[config.mk]
export PLATFORM = asap7
export DESIGN_NAME = child_result_collector
export DESIGN_NICKNAME = d
export VERILOG_FILES = /design/src/rtl/child_result_collector.sv
export SDC_FILE = /design/constraint.sdc
export NUM_CORES = 1
export LEC_CHECK = 0
export CORE_ASPECT_RATIO = 2
export CORE_MARGIN = 2
export CORE_UTILIZATION = 51
export CORNER = TC
export CTS_BUF_LIST = BUFx8_ASAP7_75t_R
export CTS_CLUSTER_SIZE = 12
export DETAILED_ROUTE_END_ITERATION = 10
export DONT_BUFFER_PORTS = 1
export PLACE_DENSITY = 0.69
export SYNTH_ARGS = -nofsm -noshare
export SYNTH_HDL_FRONTEND = slang
export SYNTH_SLANG_ARGS = --single-unit
[constraint.sdc]
# times in ps, capacitances in fF
create_clock -name clk -period 560 [get_ports clk]
set_input_delay 112 -clock clk [delete_from_list [all_inputs] [get_ports clk]]
set_output_delay 112 -clock clk [all_outputs]
set_load 0.5 [all_outputs]
[src/rtl/child_result_collector.sv]
// child_result_collector
// Merges N_CHILD valid/ready result streams into one output stream. A
// round-robin arbiter picks the next child starting from rr_ptr. The winner
// loads a single registered output stage, and each beat is tagged with the
// index of its source child. beat_count counts delivered beats and saturates
// at its maximum value.
module child_result_collector #(
    parameter int N_CHILD = 5,
    parameter int DATA_W  = 8,
    parameter int IDX_W   = $clog2(N_CHILD),
    parameter int CNT_W   = 16
) (
    input  logic                        clk,
    input  logic                        rst_n,
    input  logic [N_CHILD-1:0]          in_valid,
    input  logic [N_CHILD*DATA_W-1:0]   in_data,
    output logic [N_CHILD-1:0]          in_ready,
    output logic                        out_valid,
    output logic [DATA_W-1:0]           out_data,
    output logic [IDX_W-1:0]            out_idx,
    input  logic                        out_ready,
    output logic [CNT_W-1:0]            beat_count
);

    logic [IDX_W-1:0]  rr_ptr_r;
    logic              out_valid_r;
    logic [DATA_W-1:0] out_data_r;
    logic [IDX_W-1:0]  out_idx_r;
    logic [CNT_W-1:0]  beat_count_r;

    logic              can_load_s;
    logic              grant_found_s;
    logic [IDX_W-1:0]  grant_idx_s;
    logic [IDX_W-1:0]  next_ptr_s;
    logic [IDX_W:0]    cand_sum_s;
    logic [IDX_W-1:0]  cand_idx_s;
    logic [DATA_W-1:0] sel_data_s;
    logic              in_xfer_s;
    logic              out_xfer_s;

    assign can_load_s = !out_valid_r || out_ready;
    assign out_xfer_s = out_valid_r && out_ready;
    // While reset is held, no source may see ready. Gating with rst_n keeps
    // that true even though the output stage is empty during reset.
    assign in_xfer_s  = grant_found_s && can_load_s && rst_n;

    // Round-robin search: visit rr_ptr, rr_ptr+1, ... modulo N_CHILD and stop at the first valid child
    always_comb begin
        grant_found_s = 1'b0;
        grant_idx_s   = '0;
        cand_sum_s    = '0;
        cand_idx_s    = '0;
        for (int k = 0; k < N_CHILD; k++) begin
            cand_sum_s = {1'b0, rr_ptr_r} + (IDX_W+1)'(k);
            if (cand_sum_s >= (IDX_W+1)'(N_CHILD)) begin
                cand_sum_s = cand_sum_s - (IDX_W+1)'(N_CHILD);
            end else begin
                cand_sum_s = cand_sum_s;
            end
            cand_idx_s = cand_sum_s[IDX_W-1:0];
            if (!grant_found_s && in_valid[cand_idx_s]) begin
                grant_found_s = 1'b1;
                grant_idx_s   = cand_idx_s;
            end else begin
                grant_found_s = grant_found_s;
            end
        end
    end

    // One-hot ready to the winner, plus selection of its payload and the next priority pointer
    always_comb begin
        in_ready   = '0;
        sel_data_s = in_data[int'(grant_idx_s)*DATA_W +: DATA_W];
        if (in_xfer_s) begin
            in_ready[grant_idx_s] = 1'b1;
        end else begin
            in_ready = '0;
        end
        if (grant_idx_s == IDX_W'(N_CHILD - 1)) begin
            next_ptr_s = '0;
        end else begin
            next_ptr_s = grant_idx_s + IDX_W'(1);
        end
    end

    // Output stage and arbitration pointer. A new beat overrides a drain in the same cycle.
    always_ff @(posedge clk or negedge rst_n) begin
        if (!rst_n) begin
            out_valid_r <= 1'b0;
            out_data_r  <= '0;
            out_idx_r   <= '0;
            rr_ptr_r    <= '0;
        end else if (in_xfer_s) begin
            out_valid_r <= 1'b1;
            out_data_r  <= sel_data_s;
            out_idx_r   <= grant_idx_s;
            rr_ptr_r    <= next_ptr_s;
        end else if (out_xfer_s) begin
            out_valid_r <= 1'b0;
        end else begin
            out_valid_r <= out_valid_r;
        end
    end

    // Delivered-beat counter that saturates at all-ones
    always_ff @(posedge clk or negedge rst_n) begin
        if (!rst_n) begin
            beat_count_r <= '0;
        end else if (out_xfer_s && (beat_count_r != {CNT_W{1'b1}})) begin
            beat_count_r <= beat_count_r + CNT_W'(1);
        end else begin
            beat_count_r <= beat_count_r;
        end
    end

    assign out_valid  = out_valid_r;
    assign out_data   = out_data_r;
    assign out_idx    = out_idx_r;
    assign beat_count = beat_count_r;

endmodule

=== Word level (Yosys, flattened, before mapping) ===
Cells that the tools add are included.

* Bits in registers: 31
* Input port bits: 48
* Output and inout port bits: 33
* Word-level logic and storage cells: 78

* Add/sub/neg operators: 11
* Magnitude comparators: 12
* Equal/unequal tests: 2
* Shift operators: 1
* Multiplexer cells: 31
* Reductions and logical operators: 16

{| class="wikitable"
|+ Operators with widths
! kind !! count
|-
| $shiftx A40 B7 Y8 || 1
|-
| $mux W3 || 11
|-
| $lt A3 B4 Y1 const B || 6
|-
| $add A16 B1 Y16 const B || 1
|-
| $ge A4 B3 Y1 const B || 4
|-
| $ne A16 B16 Y1 const B || 1
|-
| $bmux W1 S3 || 5
|-
| $sub A3 B3 Y3 const B || 5
|-
| $mux W1 || 13
|-
| $logic_and A1 B1 Y1 || 9
|-
| $add A3 B2 Y4 const B || 2
|-
| $logic_not A1 Y1 || 5
|-
| $mux W5 || 1
|-
| $add A3 B1 Y4 const B || 1
|-
| $add A3 B3 Y4 const B || 1
|-
| $add A3 B1 Y3 const B || 1
|-
| $demux W1 S3 || 1
|-
| $eq A3 B3 Y1 const B || 1
|-
| $ge A3 B1 Y1 const B || 1
|-
| $ge A3 B3 Y1 const B || 1
|-
| $reduce_bool A2 Y1 || 1
|-
| $logic_or A1 B1 Y1 || 1
|}

=== Depth between registers and ports, before layout ===
Gate-level depths: netlist of the first run.

* Depth after elaboration: 22
* Mapped depth: 13
* Mapped depth without buffers: 9

=== Least setup slack after synthesis of the first run ===
No wires, ideal clock.

* Kind: in2out
* Start: input in_valid[2]
* End: output in_ready[0]
* Data arrival time: 425.9 ps
* Data required time: 448.0 ps
* Setup slack: 22.1 ps
* Cell stages on the path: 11
* Path buffers: 3
* Cell sequence: BUFx2 > AO21x1 > AO221x1 > OA211x2 > AO211x2 > OR3x1 > OA211x2 > BUFx6f > AND2x2 > BUFx4f > AND3x1

* Cells in the longest elaborated chain, start to end: 20
* Elaborated cells between the ends (all ways): 36
* Those cells by class: order compare (2); mux (23); reduce/logical (11)

{| class="wikitable"
|+ RTL lines
! element !! line !! RTL
|-
| start, declared || 15 || <nowiki>input logic [N_CHILD-1:0] in_valid,</nowiki>
|-
| $bmux W1 S3 || 61 || <nowiki>if (!grant_found_s && in_valid[cand_idx_s]) begin</nowiki>
|-
| $mux W1 (not written as such) || 61 ||
|-
| $mux W1 || 61 ||
|-
| $logic_not A1 Y1 || 61 ||
|-
| $logic_and A1 B1 Y1 || 61 ||
|-
| $mux W1 || 61 ||
|-
| $logic_not A1 Y1 || 61 ||
|-
| $logic_and A1 B1 Y1 || 61 ||
|-
| (+4 left out) || - ||
|-
| $logic_not A1 Y1 || 61 ||
|-
| $logic_and A1 B1 Y1 || 61 ||
|-
| $mux W3 || 61 ||
|-
| $lt A3 B4 Y1 (not written as such) or $ge A3 B1 Y1 (tied branches) || 75 || <nowiki>in_ready[grant_idx_s] = 1'b1;</nowiki>
|-
| $logic_and A1 B1 Y1 (not written as such) || 75 ||
|-
| $mux W1 (not written as such) || 75 ||
|-
| $demux W1 S3 || 75 ||
|-
| $mux W5 (*) || 74 || <nowiki>if (in_xfer_s) begin</nowiki>
|-
| end, declared || 17 || <nowiki>output logic [N_CHILD-1:0] in_ready,</nowiki>
|}

Mark *: on every way between the ends. The rest lies on a longest branch, timed or not. The select of a mux whose other input is x is not followed.

=== Worst setup path after layout of the first run ===
* Start: register rr_ptr_r[2]
* End: output in_ready[0]

* Cells in the longest elaborated chain, start to end: 22
* Elaborated cells between the ends (all ways): 55
* Those cells by class: add/sub (9); order compare (7); mux (28); reduce/logical (11)

{| class="wikitable"
|+ RTL lines
! element !! line !! RTL
|-
| start, declared || 25 || <nowiki>logic [IDX_W-1:0] rr_ptr_r;</nowiki>
|-
| start signal, assigned || 97 || <nowiki>rr_ptr_r <= next_ptr_s;</nowiki>
|-
| branches (longest 21 deep; another with $add A3 B1 Y4) || - ||
|-
| $mux W5 (*) || 74 ||
|}

Mark *: on every way between the ends. The select of a mux whose other input is x is not followed.

==> parameters.txt, run 1 <==
Parameter                              Value

Yosys
  Count of synthesis-stage warnings from yosys    1
  Number of instances in the synthesized netlist    305
  Summed instance area of the synthesized netlist    42.37 um2
  Area share of fa/ha/maj cells after synthesis    1.308%
  Top-area cell type share of the netlist area    27.74%
  Yosys reg bits    31
  Largest family of logic cells by synthesized area    compound AO/OA/AOI/OAI gates
  Share of the synthesized area in compound gates (AO/OA/AOI/OAI)    32.97%
  Mean post-synth cell area    0.1389 um2
  Count of distinct cell types in the synthesized netlist    51
  Post-synthesis share of cell area spent on and, or, nand and nor gates    21.54%
  Library cell with the largest summed area after synthesis    DFFASRHQNx1_ASAP7_75t_R
  Cell types with the largest area share after synthesis    DFFASRHQNx1_ASAP7_75t_R (28%), AO211x2_ASAP7_75t_R (5.5%), AND2x2_ASAP7_75t_R (5.0%)
  Post-synthesis xor/xnor area fraction    5.334%
  Sequential fraction of the synthesis area    27.74%

Run
  Max-capacitance violation count    0

Pwr
  Power per Cell Area    13770 nW/um2
  Int Pwr    0.3543 mW
  Part of the power in registers    17.2%
  Design Power    0.6420 mW
  VDD IR max    2.920 mV
  Fraction of power consumed by the clock network    9.0%
  Sw Pwr    0.2877 mW
  Leakage    31.48 nW
  Net switching share of the total power    44.82%
  Part of the power in combinational logic    73.8%

Critical path
  Buffers and inverters on the worst path    1
  Critical Path Source Type    flop
  Standard cell with the maximum stage delay on the critical path    DFFASRHQNx1_ASAP7_75t_R
  Worst-path cell chain    INVx4, AO21x1, OA211x2, AO21x1, OR4x2, AOI211x1, OR2x2, AND2x2, AND3x1
  Required time reported for the critical path endpoint    448 ps
  Max incr delay on CP    77 ps
  Cell repeated most along the worst path    AO21x1_ASAP7_75t_R
  Worst path top cell family by delay    compound AO/OA/AOI/OAI gates
  CP max FO    20
  Cell depth of the worst flop-to-flop path    10
  Startpoint-to-endpoint class of the critical path    flop to output pin
  Crit end category    output pin
  Crit path DAT    437 ps
  Path length in cells of the critical path    9

CTS
  TritonCTS clock tree    done
  Clock-pin slew on the worst setup and hold paths    15 ps
  Clock root buffer master    BUFx8_ASAP7_75t_R
  Total clock sinks    31
  Cts-stage hold buffer count    0
  H-tree lvl count    2
  Buffer levels on the longest clock path    2
  Skew-Pair Late Insertion Delay    47 ps
  Number of buffers added by the clock tree synthesis step    5

Timing
  Worst Slack Setup Final    10.63 ps
  Headroom to the max-slew limit    72.81%
  Final-report hold violation count    0
  Setup_tns    0 ps
  Final critical-path required period    549.4 ps
  Setup repair after global routing missed its margin    false
  Top achievable clock speed    1820 MHz
  Total setup violations reported at the end of the flow    0
  Fin crit share    98.10%
  Slew of the pin with the lowest slew margin    87.01 ps
  Setup skew after layout    2.058 ps
  Total count of max-transition violations in the final report    0

Route
  Detailed Routing Iterations Pass 1    4
  Number of antenna-violating nets in the routed design    0
  Number of DRC violations after detailed routing    0
  Wire per inst    2.271 um
  Vias    3022
  Detailed Route Iter0 Violations    56
  Via/cell ratio    6.947
  Detailed Route WL    988 um

GRT
  Largest net degree at the start of global routing    34
  Via count of the first global-routing pass    2884
  Global-route wire length before repair    1472 um
  Total Routing Usage GR    6.608%
  Aggregate global routing overflow    0

Die
  Starting Density    52.40%
  Std-Cell Rows    47
  Chip width    10.45 um
  Core ar.    80.86 um2
  I/O pin count    81
  Chip Height    16.89 um
  Floorplan die area    176.4 um2

Placed design
  Number of placed instances with taps included    420
  Setup Slack @ Placement    37.24 ps
  Half-perimeter wire length after detailed placement    841.2 um
  Count of buffers from port buffering    0
  GP Congestion    0.5483

Final layout
  Filler-free cell count of the finished design    435
  Filler Cell Count    470
  Fraction of final layout cells sized beyond drive strength 1    38.71%
  Final nets    388
  Synth-to-Final Area Change    10.02%
  Antenna diodes    0
  Commonest non-fill, non-tap cells in the layout    INVx1_ASAP7_75t_R (37), DFFASRHQNx1_ASAP7_75t_R (31), TIEHIx1_ASAP7_75t_R (31)
  Most common cell after layout, fill and taps aside    INVx1_ASAP7_75t_R

Min path
  Hold crit path type    input port to async pin

Run status
  Run status    complete, no violations
-- per-stage QoR --
| stage | hold WS, ps | area (um2) | util, % |
|---|---|---|---|
| after floorplan | 56.38 | 43.68 | - |
| after CTS | 38.66 | 45.94 | 56.82 |
| after global routing | 37.28 | 46.61 | 57.65 |
| after detailed placement | 59.93 | 44.67 | 55.25 |
| final | 39.51 | 46.61 | 57.65 |
| after global placement | 58.76 | 44.67 | 55.25 |
-- kinds of logic after synthesis --
group / after synthesis
AOI/OAI and AO/OA: 98
adders and majority gates: 4
buffers and inverters: 61
other: 1
DFF: 31
and+or+nand+nor: 96
xor gates and xnor gates: 14
-- worst register-to-register path: cells and delay by family (launching register included) --
kind | cells | stage delay, ps
buf+inv | 2 | 88
compound gates | 4 | 144
flops | 1 | 79
simple gates | 4 | 142
-- synthesized netlist by cell type (all sizes together) --
master     count
INV           39
DFFASRHQN     31
AND2          24
BUF           22
OA211         18
NAND2         16
XNOR2         14
AO21          13
NOR2          12
OR3           12
AO221         11
AND3          10
AO211         10
OAI22          9
AO31           8
OR2            8
AOI21          7
OA21           7
OAI21          6
MAJ            4
OR4            4
AND4           3
AO32           3
NAND3          2
NOR3           2
OR5            2
AND5           1
AO22           1
AOI211         1
AOI221         1
AOI22          1
OA22           1
OA31           1
TIEHI          1
-- final timing paths --
path                       slack [ps]             end   startpoint
max                                11     in_ready[0]  rr_ptr_r[2]
min                                40  beat_count[15]        rst_n
max reg2reg                        90     out_data[3]  rr_ptr_r[2]
min reg2reg                        59      out_idx[2]   out_idx[2]
max in group asynchronous         504     out_data[3]        rst_n
min in group clk                   59      out_idx[2]   out_idx[2]
-- power by group through the flow --
stage               Combinational, mW  Clock [mW]  Sequential [mW]
floorplan                       0.452           0            0.110
global placement                0.450           0            0.115
detailed placement              0.454           0            0.115
CTS                             0.461      0.0583            0.110
global route                    0.494      0.0609            0.112
finish                          0.474      0.0577            0.110
-- flip-flops by register name (all words and copies together), names as in the netlist --
signal	cells
beat_count	16
out_valid	1
out_data	8
rr_ptr_r	3
out_idx	3
-- area by class of cell --
| class | count | area [um2] | area share, % |
|---|---|---|---|
| Timing Repair Buffer | 20 | 1.866 | 4.004 |
| Inverter | 39 | 1.808 | 3.879 |
| Clock buffer | 5 | 0.8748 | 1.877 |
| Tie cell | 31 | 1.356 | 2.909 |
| Clock inverter | 3 | 0.2333 | 0.5005 |
| Sequential cell | 31 | 11.75 | 25.21 |
| Multi-Input combinational cell | 212 | 25.98 | 55.74 |
| Tap cell | 94 | 2.741 | 5.881 |
-- layer usage --
| metal | track usage, % | wire (um) |
|---|---|---|
| M2 | 10.57 | 285 |
| M3 | 14.90 | 513 |
| M4 | 2.265 | 87 |
| M5 | 4.363 | 101 |
| M6 | 0 | 0 |
| M7 | 0 | 0 |
-- timing repair --
item,4_1_cts,5_1_grt
pin swaps,0,2
endpoints found under the hold margin,0,0
setup endpoints to repair,4,5
setup buffers,1,6
resized for setup,1,5
(Power assumes the default switching activity.)
==> inputs of run 2 (changes only) <==
--- a/config.mk
+++ b/config.mk
@@ -13,7 +13,7 @@
 export CTS_CLUSTER_SIZE = 12
 export DETAILED_ROUTE_END_ITERATION = 10
 export DONT_BUFFER_PORTS = 1
-export PLACE_DENSITY = 0.69
+export PLACE_DENSITY_LB_ADDON = 0.15
 export SYNTH_ARGS = -nofsm -noshare
 export SYNTH_HDL_FRONTEND = slang
 export SYNTH_SLANG_ARGS = --single-unit
==> parameters.txt, run 2 (synthesis results as in run 1) <==
Parameter                              Value

Die
  Core ar.    80.86 um2 (unchanged)
  Starting Density    52.40% (unchanged)
  Floorplan die area    176.4 um2 (unchanged)
  Chip width    10.45 um (unchanged)
  Std-Cell Rows    47 (unchanged)
  Chip Height    16.89 um (unchanged)
  I/O pin count    81 (unchanged)

Route
  Detailed Route WL    974 um (-1.4%)
  Detailed Route Iter0 Violations    49 (-13%)
  Via/cell ratio    6.916 (-0.45%)
  Number of DRC violations after detailed routing    0 (unchanged)
  Number of antenna-violating nets in the routed design    0 (unchanged)
  Detailed Routing Iterations Pass 1    4 (unchanged)
  Wire per inst    2.270 um (about the same)
  Vias    2967 (-1.8%)

Timing
  Worst-case hold slack    39.02 ps (-0.4898 ps)
  Final critical-path required period    549.3 ps (-0.04670 ps)
  Slew of the pin with the lowest slew margin    73.24 ps (-13.77 ps)
  Top achievable clock speed    1820 MHz (about the same)
  Total count of max-transition violations in the final report    0 (unchanged)
  Setup repair after global routing missed its margin    false
  Final-report hold violation count    0 (unchanged)
  Total setup violations reported at the end of the flow    0 (unchanged)
  Setup skew after layout    2.335 ps (+0.2766 ps)
  Headroom to the max-slew limit    77.11% (+4.3 points)
  Setup_tns    0 ps (unchanged)
  Fin crit share    98.09% (about the same)

Run status
  Run status    complete, no violations

CTS
  H-tree lvl count    2 (unchanged)
  Clock-pin slew on the worst setup and hold paths    15 ps (about the same)
  Number of buffers added by the clock tree synthesis step    5 (unchanged)
  Clock root buffer master    BUFx8_ASAP7_75t_R
  Buffer levels on the longest clock path    2 (unchanged)
  Total clock sinks    31 (unchanged)
  Skew-Pair Late Insertion Delay    47 ps (about the same)
  TritonCTS clock tree    done

Final layout
  Total area of multi-input combinational cells    26.00 um2 (about the same)
  Filler Cell Count    469 (-0.21%)
  Commonest non-fill, non-tap cells in the layout    INVx1_ASAP7_75t_R (36), DFFASRHQNx1_ASAP7_75t_R (31), TIEHIx1_ASAP7_75t_R (31)
  Seq. cell area    11.75 um2 (unchanged)
  Max reg flops    16 (unchanged)
  Final nets    382 (-1.5%)
  Antenna diodes    0 (unchanged)
  Fraction of final layout cells sized beyond drive strength 1    38.21% (-0.50 points)
  Filler-free cell count of the finished design    429 (-1.4%)
  Synth-to-Final Area Change    8.879%
  Most common cell after layout, fill and taps aside    INVx1_ASAP7_75t_R

Pwr
  VDD IR max    2.616 mV (-10%)
  Power per Cell Area    13650 nW/um2 (-0.86%)
  Design Power    0.6299 mW (-1.9%)
  Leakage    30.62 nW (-2.7%)

GRT
  Total Routing Usage GR    6.656% (+0.048 points)
  Global-route wire length before repair    1511 um (+2.6%)
  Largest net degree at the start of global routing    34 (unchanged)
  Aggregate global routing overflow    0 (unchanged)
  Via count of the first global-routing pass    2888 (+0.14%)

Critical path
  Critical Path Source    rr_ptr_r[2]
  Critical Path Source Type    flop
  Required time reported for the critical path endpoint    448 ps (about the same)
  Crit path DAT    437 ps (about the same)
  Crit end category    output pin
  Standard cell with the maximum stage delay on the critical path    DFFASRHQNx1_ASAP7_75t_R
  Max incr delay on CP    72 ps (-5 ps)
  Cell repeated most along the worst path    AND2x2_ASAP7_75t_R
  Buffers and inverters on the worst path    1 (unchanged)
  Register-to-register path setup slack    82 ps (-8 ps)
  CP max FO    15 (-25%)
  Start of the worst register-to-register path    rr_ptr_r[2]
  Worst-path cell chain    BUFx6f, AND2x2, AO21x1, AO221x1, OA211x2, OR4x2, AOI211x1, OR2x2, AND2x2, AND3x1
  Worst path top cell family by delay    simple AND/OR/NAND/NOR gates
  Startpoint-to-endpoint class of the critical path    flop to output pin

Placed design
  Half-perimeter wire length after detailed placement    826.4 um (-1.8%)
  GP Congestion    0.5800 (+5.8%)
  Number of placed instances with taps included    419 (-0.24%)
  Count of buffers from port buffering    0 (unchanged)

Run
  Max-capacitance violation count    0 (unchanged)

Min path
  Hold crit path type    input port to async pin
run 2: cell types whose count changed in the layout (fill, tap and decap cells not counted), sizes merged:
cell  previous run  this run
BUF             25        19
run 2: layout make-up:
class | count | share of cell area [%]
multi-input cells | 212 | 56.35
flip-flops and latches | 31 | 25.47
well taps | 94 | 5.942
inverters | 39 | 3.919
repair buffers | 14 | 2.971
tie cells | 31 | 2.939
clock buffers | 5 | 1.896
clock inverters | 3 | 0.5057
run 2: metal layers:
layer	GRT usage [%]	up-vias	wire length, um
M7	0	-	0
M2	11.11	1570	285
M6	0	0	0
M3	14.57	203	489
M5	4.546	4	108
M4	2.174	82	91
M1	-	1108	-
run 2: path summary, 6_finish.rpt:
kind	to	depth (start not counted)
worst max-delay path	in_ready[0]	10
max in group asynchronous	out_data[3]	0
worst min register to register	out_idx[2]	1
worst max register to register	out_data[6]	11
min in group clk	out_idx[2]	1
worst min-delay path	beat_count[6]	0
run 2: worst reg2reg max path, stage delays in order, from the launching register on:
cell,delay (ps)
DFFASRHQNx1_ASAP7_75t_R,72
BUFx6f_ASAP7_75t_R,32
AND2x2_ASAP7_75t_R,32
AO21x1_ASAP7_75t_R,30
AO221x1_ASAP7_75t_R,32
OA211x2_ASAP7_75t_R,40
AO211x2_ASAP7_75t_R,32
OR3x4_ASAP7_75t_R,62
OAI21x1_ASAP7_75t_R,24
BUFx3_ASAP7_75t_R,43
AO221x1_ASAP7_75t_R,41
AO31x2_ASAP7_75t_R,22
run 2: where the power goes:
group          total, mW  switching, mW  internal [mW]
sequential         0.111         0.0176         0.0930
clock             0.0578         0.0252         0.0326
combinational      0.461          0.242          0.220
total              0.630          0.285          0.345
run 2: timing repair:
| action | 4_1_cts | 5_1_grt |
|---|---|---|
| setup buffers | 1 | 1 |
| pin swaps | 0 | 2 |
| hold buffers | 0 | 0 |
| endpoints found under the setup margin | 4 | 5 |
| gates resized for setup | 2 | 7 |
run 2: per-stage QoR:
step                instance area, um2  utilization, %  setup slack (ps)
floorplan                        43.68               -             22.06
global placement                 44.59           55.14             51.63
detailed placement               44.59           55.14             47.84
CTS                              45.87           56.73             1.987
global route                     46.13           57.05            0.1892
finish                           46.13           57.05             10.68
==> inputs of run 3 (changes only) <==
--- a/config.mk
+++ b/config.mk
@@ -5,11 +5,12 @@
 export SDC_FILE = /design/constraint.sdc
 export NUM_CORES = 1
 export LEC_CHECK = 0
+export CAP_MARGIN = 10
 export CORE_ASPECT_RATIO = 2
 export CORE_MARGIN = 2
 export CORE_UTILIZATION = 51
 export CORNER = TC
-export CTS_BUF_LIST = BUFx8_ASAP7_75t_R
+export CTS_BUF_LIST = BUFx16f_ASAP7_75t_R
 export CTS_CLUSTER_SIZE = 12
 export DETAILED_ROUTE_END_ITERATION = 10
 export DONT_BUFFER_PORTS = 1
==> parameters.txt, run 3 (synthesis results as in run 1) <==
Parameter                              Value

Timing
  Final-report hold violation count    0 (unchanged)
  Setup_tns    0 ps (unchanged)
  Setup skew after layout    2.508 ps (+0.1734 ps)
  Final critical-path required period    548.0 ps (-1.274 ps)
  Top achievable clock speed    1825 MHz (+0.23%)
  Setup repair after global routing missed its margin    false
  Headroom to the max-slew limit    72.61% (-4.5 points)
  Total count of max-transition violations in the final report    0 (unchanged)
  Fin crit share    97.87% (-0.23 points)
  Total setup violations reported at the end of the flow    0 (unchanged)
  Slew of the pin with the lowest slew margin    87.66 ps (+14.42 ps)

CTS
  H-tree lvl count    2 (unchanged)
  Buffer levels on the longest clock path    2 (unchanged)
  Number of buffers added by the clock tree synthesis step    5 (unchanged)
  Total clock sinks    31 (unchanged)
  TritonCTS clock tree    done
  Clock root buffer master    BUFx16f_ASAP7_75t_R
  Skew-Pair Late Insertion Delay    40 ps (-7 ps)
  Clock-pin slew on the worst setup and hold paths    10 ps (-5 ps)

Critical path
  Critical Path Source Type    flop
  Crit end category    output pin
  Crit path DAT    436 ps (about the same)
  Max incr delay on CP    66 ps (-6 ps)
  Standard cell with the maximum stage delay on the critical path    DFFASRHQNx1_ASAP7_75t_R
  Register-to-register path setup slack    77 ps (-5 ps)
  Worst-path cell chain    BUFx4f, AND2x2, AO21x1, OA211x2, AO21x1, OR4x2, AOI211x1, OR2x2, AND2x2, AND3x1
  CP max FO    15 (unchanged)
  Reg2Reg Capture Point    out_data[7]
  Start of the worst register-to-register path    rr_ptr_r[2]
  Required time reported for the critical path endpoint    448 ps (about the same)
  Cell depth of the worst flop-to-flop path    11 (unchanged)
  Startpoint-to-endpoint class of the critical path    flop to output pin

Min path
  Hold crit path type    input port to async pin

Route
  Detailed Route Iter0 Violations    69 (+41%)
  Vias    3011 (+1.5%)
  Wire per inst    2.291 um (+0.92%)
  Detailed Routing Iterations Pass 1    3 (-1)
  Via/cell ratio    7.019 (+1.5%)
  Number of antenna-violating nets in the routed design    0 (unchanged)
  Detailed Route WL    983 um (+0.92%)
  Number of DRC violations after detailed routing    0 (unchanged)

GRT
  Aggregate global routing overflow    0 (unchanged)
  Largest net degree at the start of global routing    34 (unchanged)
  Total Routing Usage GR    6.672% (+0.016 points)
  Global-route wire length before repair    1516 um (+0.33%)
  Via count of the first global-routing pass    2890 (+0.069%)

Placed design
  GP Congestion    0.5800 (unchanged)
  Half-perimeter wire length after detailed placement    826.4 um (unchanged)
  Count of buffers from port buffering    0 (unchanged)

Pwr
  Sw Pwr    0.2893 mW (+1.6%)
  Int Pwr    0.3720 mW (+7.8%)
  Net switching share of the total power    43.75% (-1.5 points)
  Part of the power in registers    16.8% (-0.8 points)
  VDD IR max    2.825 mV (+8.0%)
  Leakage    31.66 nW (+3.4%)
  Part of the power in combinational logic    68.9% (-4.4 points)
  Fraction of power consumed by the clock network    14.2% (+5.0 points)
  Design Power    0.6614 mW (+5.0%)
  Power per Cell Area    14160 nW/um2 (+3.7%)

Final layout
  Antenna diodes    0 (unchanged)
  Most common cell after layout, fill and taps aside    INVx1_ASAP7_75t_R
  Synth-to-Final Area Change    10.26%
  Commonest non-fill, non-tap cells in the layout    INVx1_ASAP7_75t_R (36), DFFASRHQNx1_ASAP7_75t_R (31), TIEHIx1_ASAP7_75t_R (31)
  Final nets    382 (unchanged)
  Max reg flops    16 (unchanged)
  Fraction of final layout cells sized beyond drive strength 1    37.91% (-0.30 points)

Run status
  Run status    complete, no violations

Die
  Starting Density    52.40% (unchanged)
  Chip Height    16.89 um (unchanged)
  Chip width    10.45 um (unchanged)
  I/O pin count    81 (unchanged)
  Std-Cell Rows    47 (unchanged)
  Floorplan die area    176.4 um2 (unchanged)
  Core ar.    80.86 um2 (unchanged)

Run
  Max-capacitance violation count    0 (unchanged)
-- run 3: changes by cell type in the layout (fill, tap and decap cells not counted) --
cell	previous run	this run
BUFx16f_ASAP7_75t_R	0	5
INVx2_ASAP7_75t_R	2	3
BUFx8_ASAP7_75t_R	5	0
AO21x2_ASAP7_75t_R	2	1
AO21x1_ASAP7_75t_R	11	12
INVx3_ASAP7_75t_R	2	1
BUFx6f_ASAP7_75t_R	2	0
BUFx3_ASAP7_75t_R	11	13
-- run 3: through the flow --
step	std cells	setup slack, ps	hold WS [ps]	utilization, %	cell area [um2]
after global routing	429	0.6321	47.05	57.77	46.71
after floorplan	335	22.06	56.38	-	43.68
after detailed placement	419	47.84	59.32	55.14	44.59
after CTS	427	4.046	47.80	57.41	46.42
after global placement	419	51.63	59.25	55.14	44.59
final	429	11.95	48.62	57.77	46.71
-- run 3: layout make-up --
| class | count | area (um2) |
|---|---|---|
| Timing Repair Buffer | 14 | 1.254 |
| Tap cell | 94 | 2.741 |
| Clock buffer | 5 | 1.604 |
| Tie cell | 31 | 1.356 |
| Sequential cell | 31 | 11.75 |
| Inverter | 39 | 1.793 |
| Multi-Input combinational cell | 212 | 25.98 |
| Fill cell | 463 | 34.15 |
| Clock inverter | 3 | 0.2333 |
-- run 3: routing by layer --
layer / track usage, % / routed length [um]
M2: 11.09 / 288
M4: 2.084 / 91
M5: 4.546 / 108
M6: 0 / 0
M3: 14.73 / 495
M7: 0 / 0
-- run 3: what timing repair did --
item                       CTS  global route
setup endpoints to repair    0             5
setup buffers                0             2
hold buffers                 0             0
hold endpoints to repair     0             0
resized for setup            0             4
-- run 3: worst max-delay path by stage --
stage	startpoint	endpoint	slack, ps	depth (start not counted)
after floorplan	in_valid[2]	in_ready[0]	22	11
after global placement	rr_ptr_r[0]	in_ready[3]	52	9
after detailed placement	rr_ptr_r[0]	in_ready[3]	48	9
after CTS	rr_ptr_r[0]	in_ready[3]	4	9
after global routing	rr_ptr_r[2]	in_ready[0]	0.6	10
final	rr_ptr_r[2]	in_ready[0]	12	10
-- run 3: power groups by stage --
stage	Combinational, mW	Sequential [mW]	Clock (mW)
global placement	0.448	0.114	0
global route	0.478	0.113	0.0976
finish	0.456	0.111	0.0942
CTS	0.451	0.113	0.0950
detailed placement	0.450	0.114	0
floorplan	0.452	0.110	0
-- run 3: critical path: cells and delay by family, from the launching register on --
family / cells / cell delay, ps
buffers and inverters: 1 / 34
flip-flops: 1 / 66
AO/OA/AOI/OAI: 4 / 122
AND/OR/NAND/NOR: 5 / 167
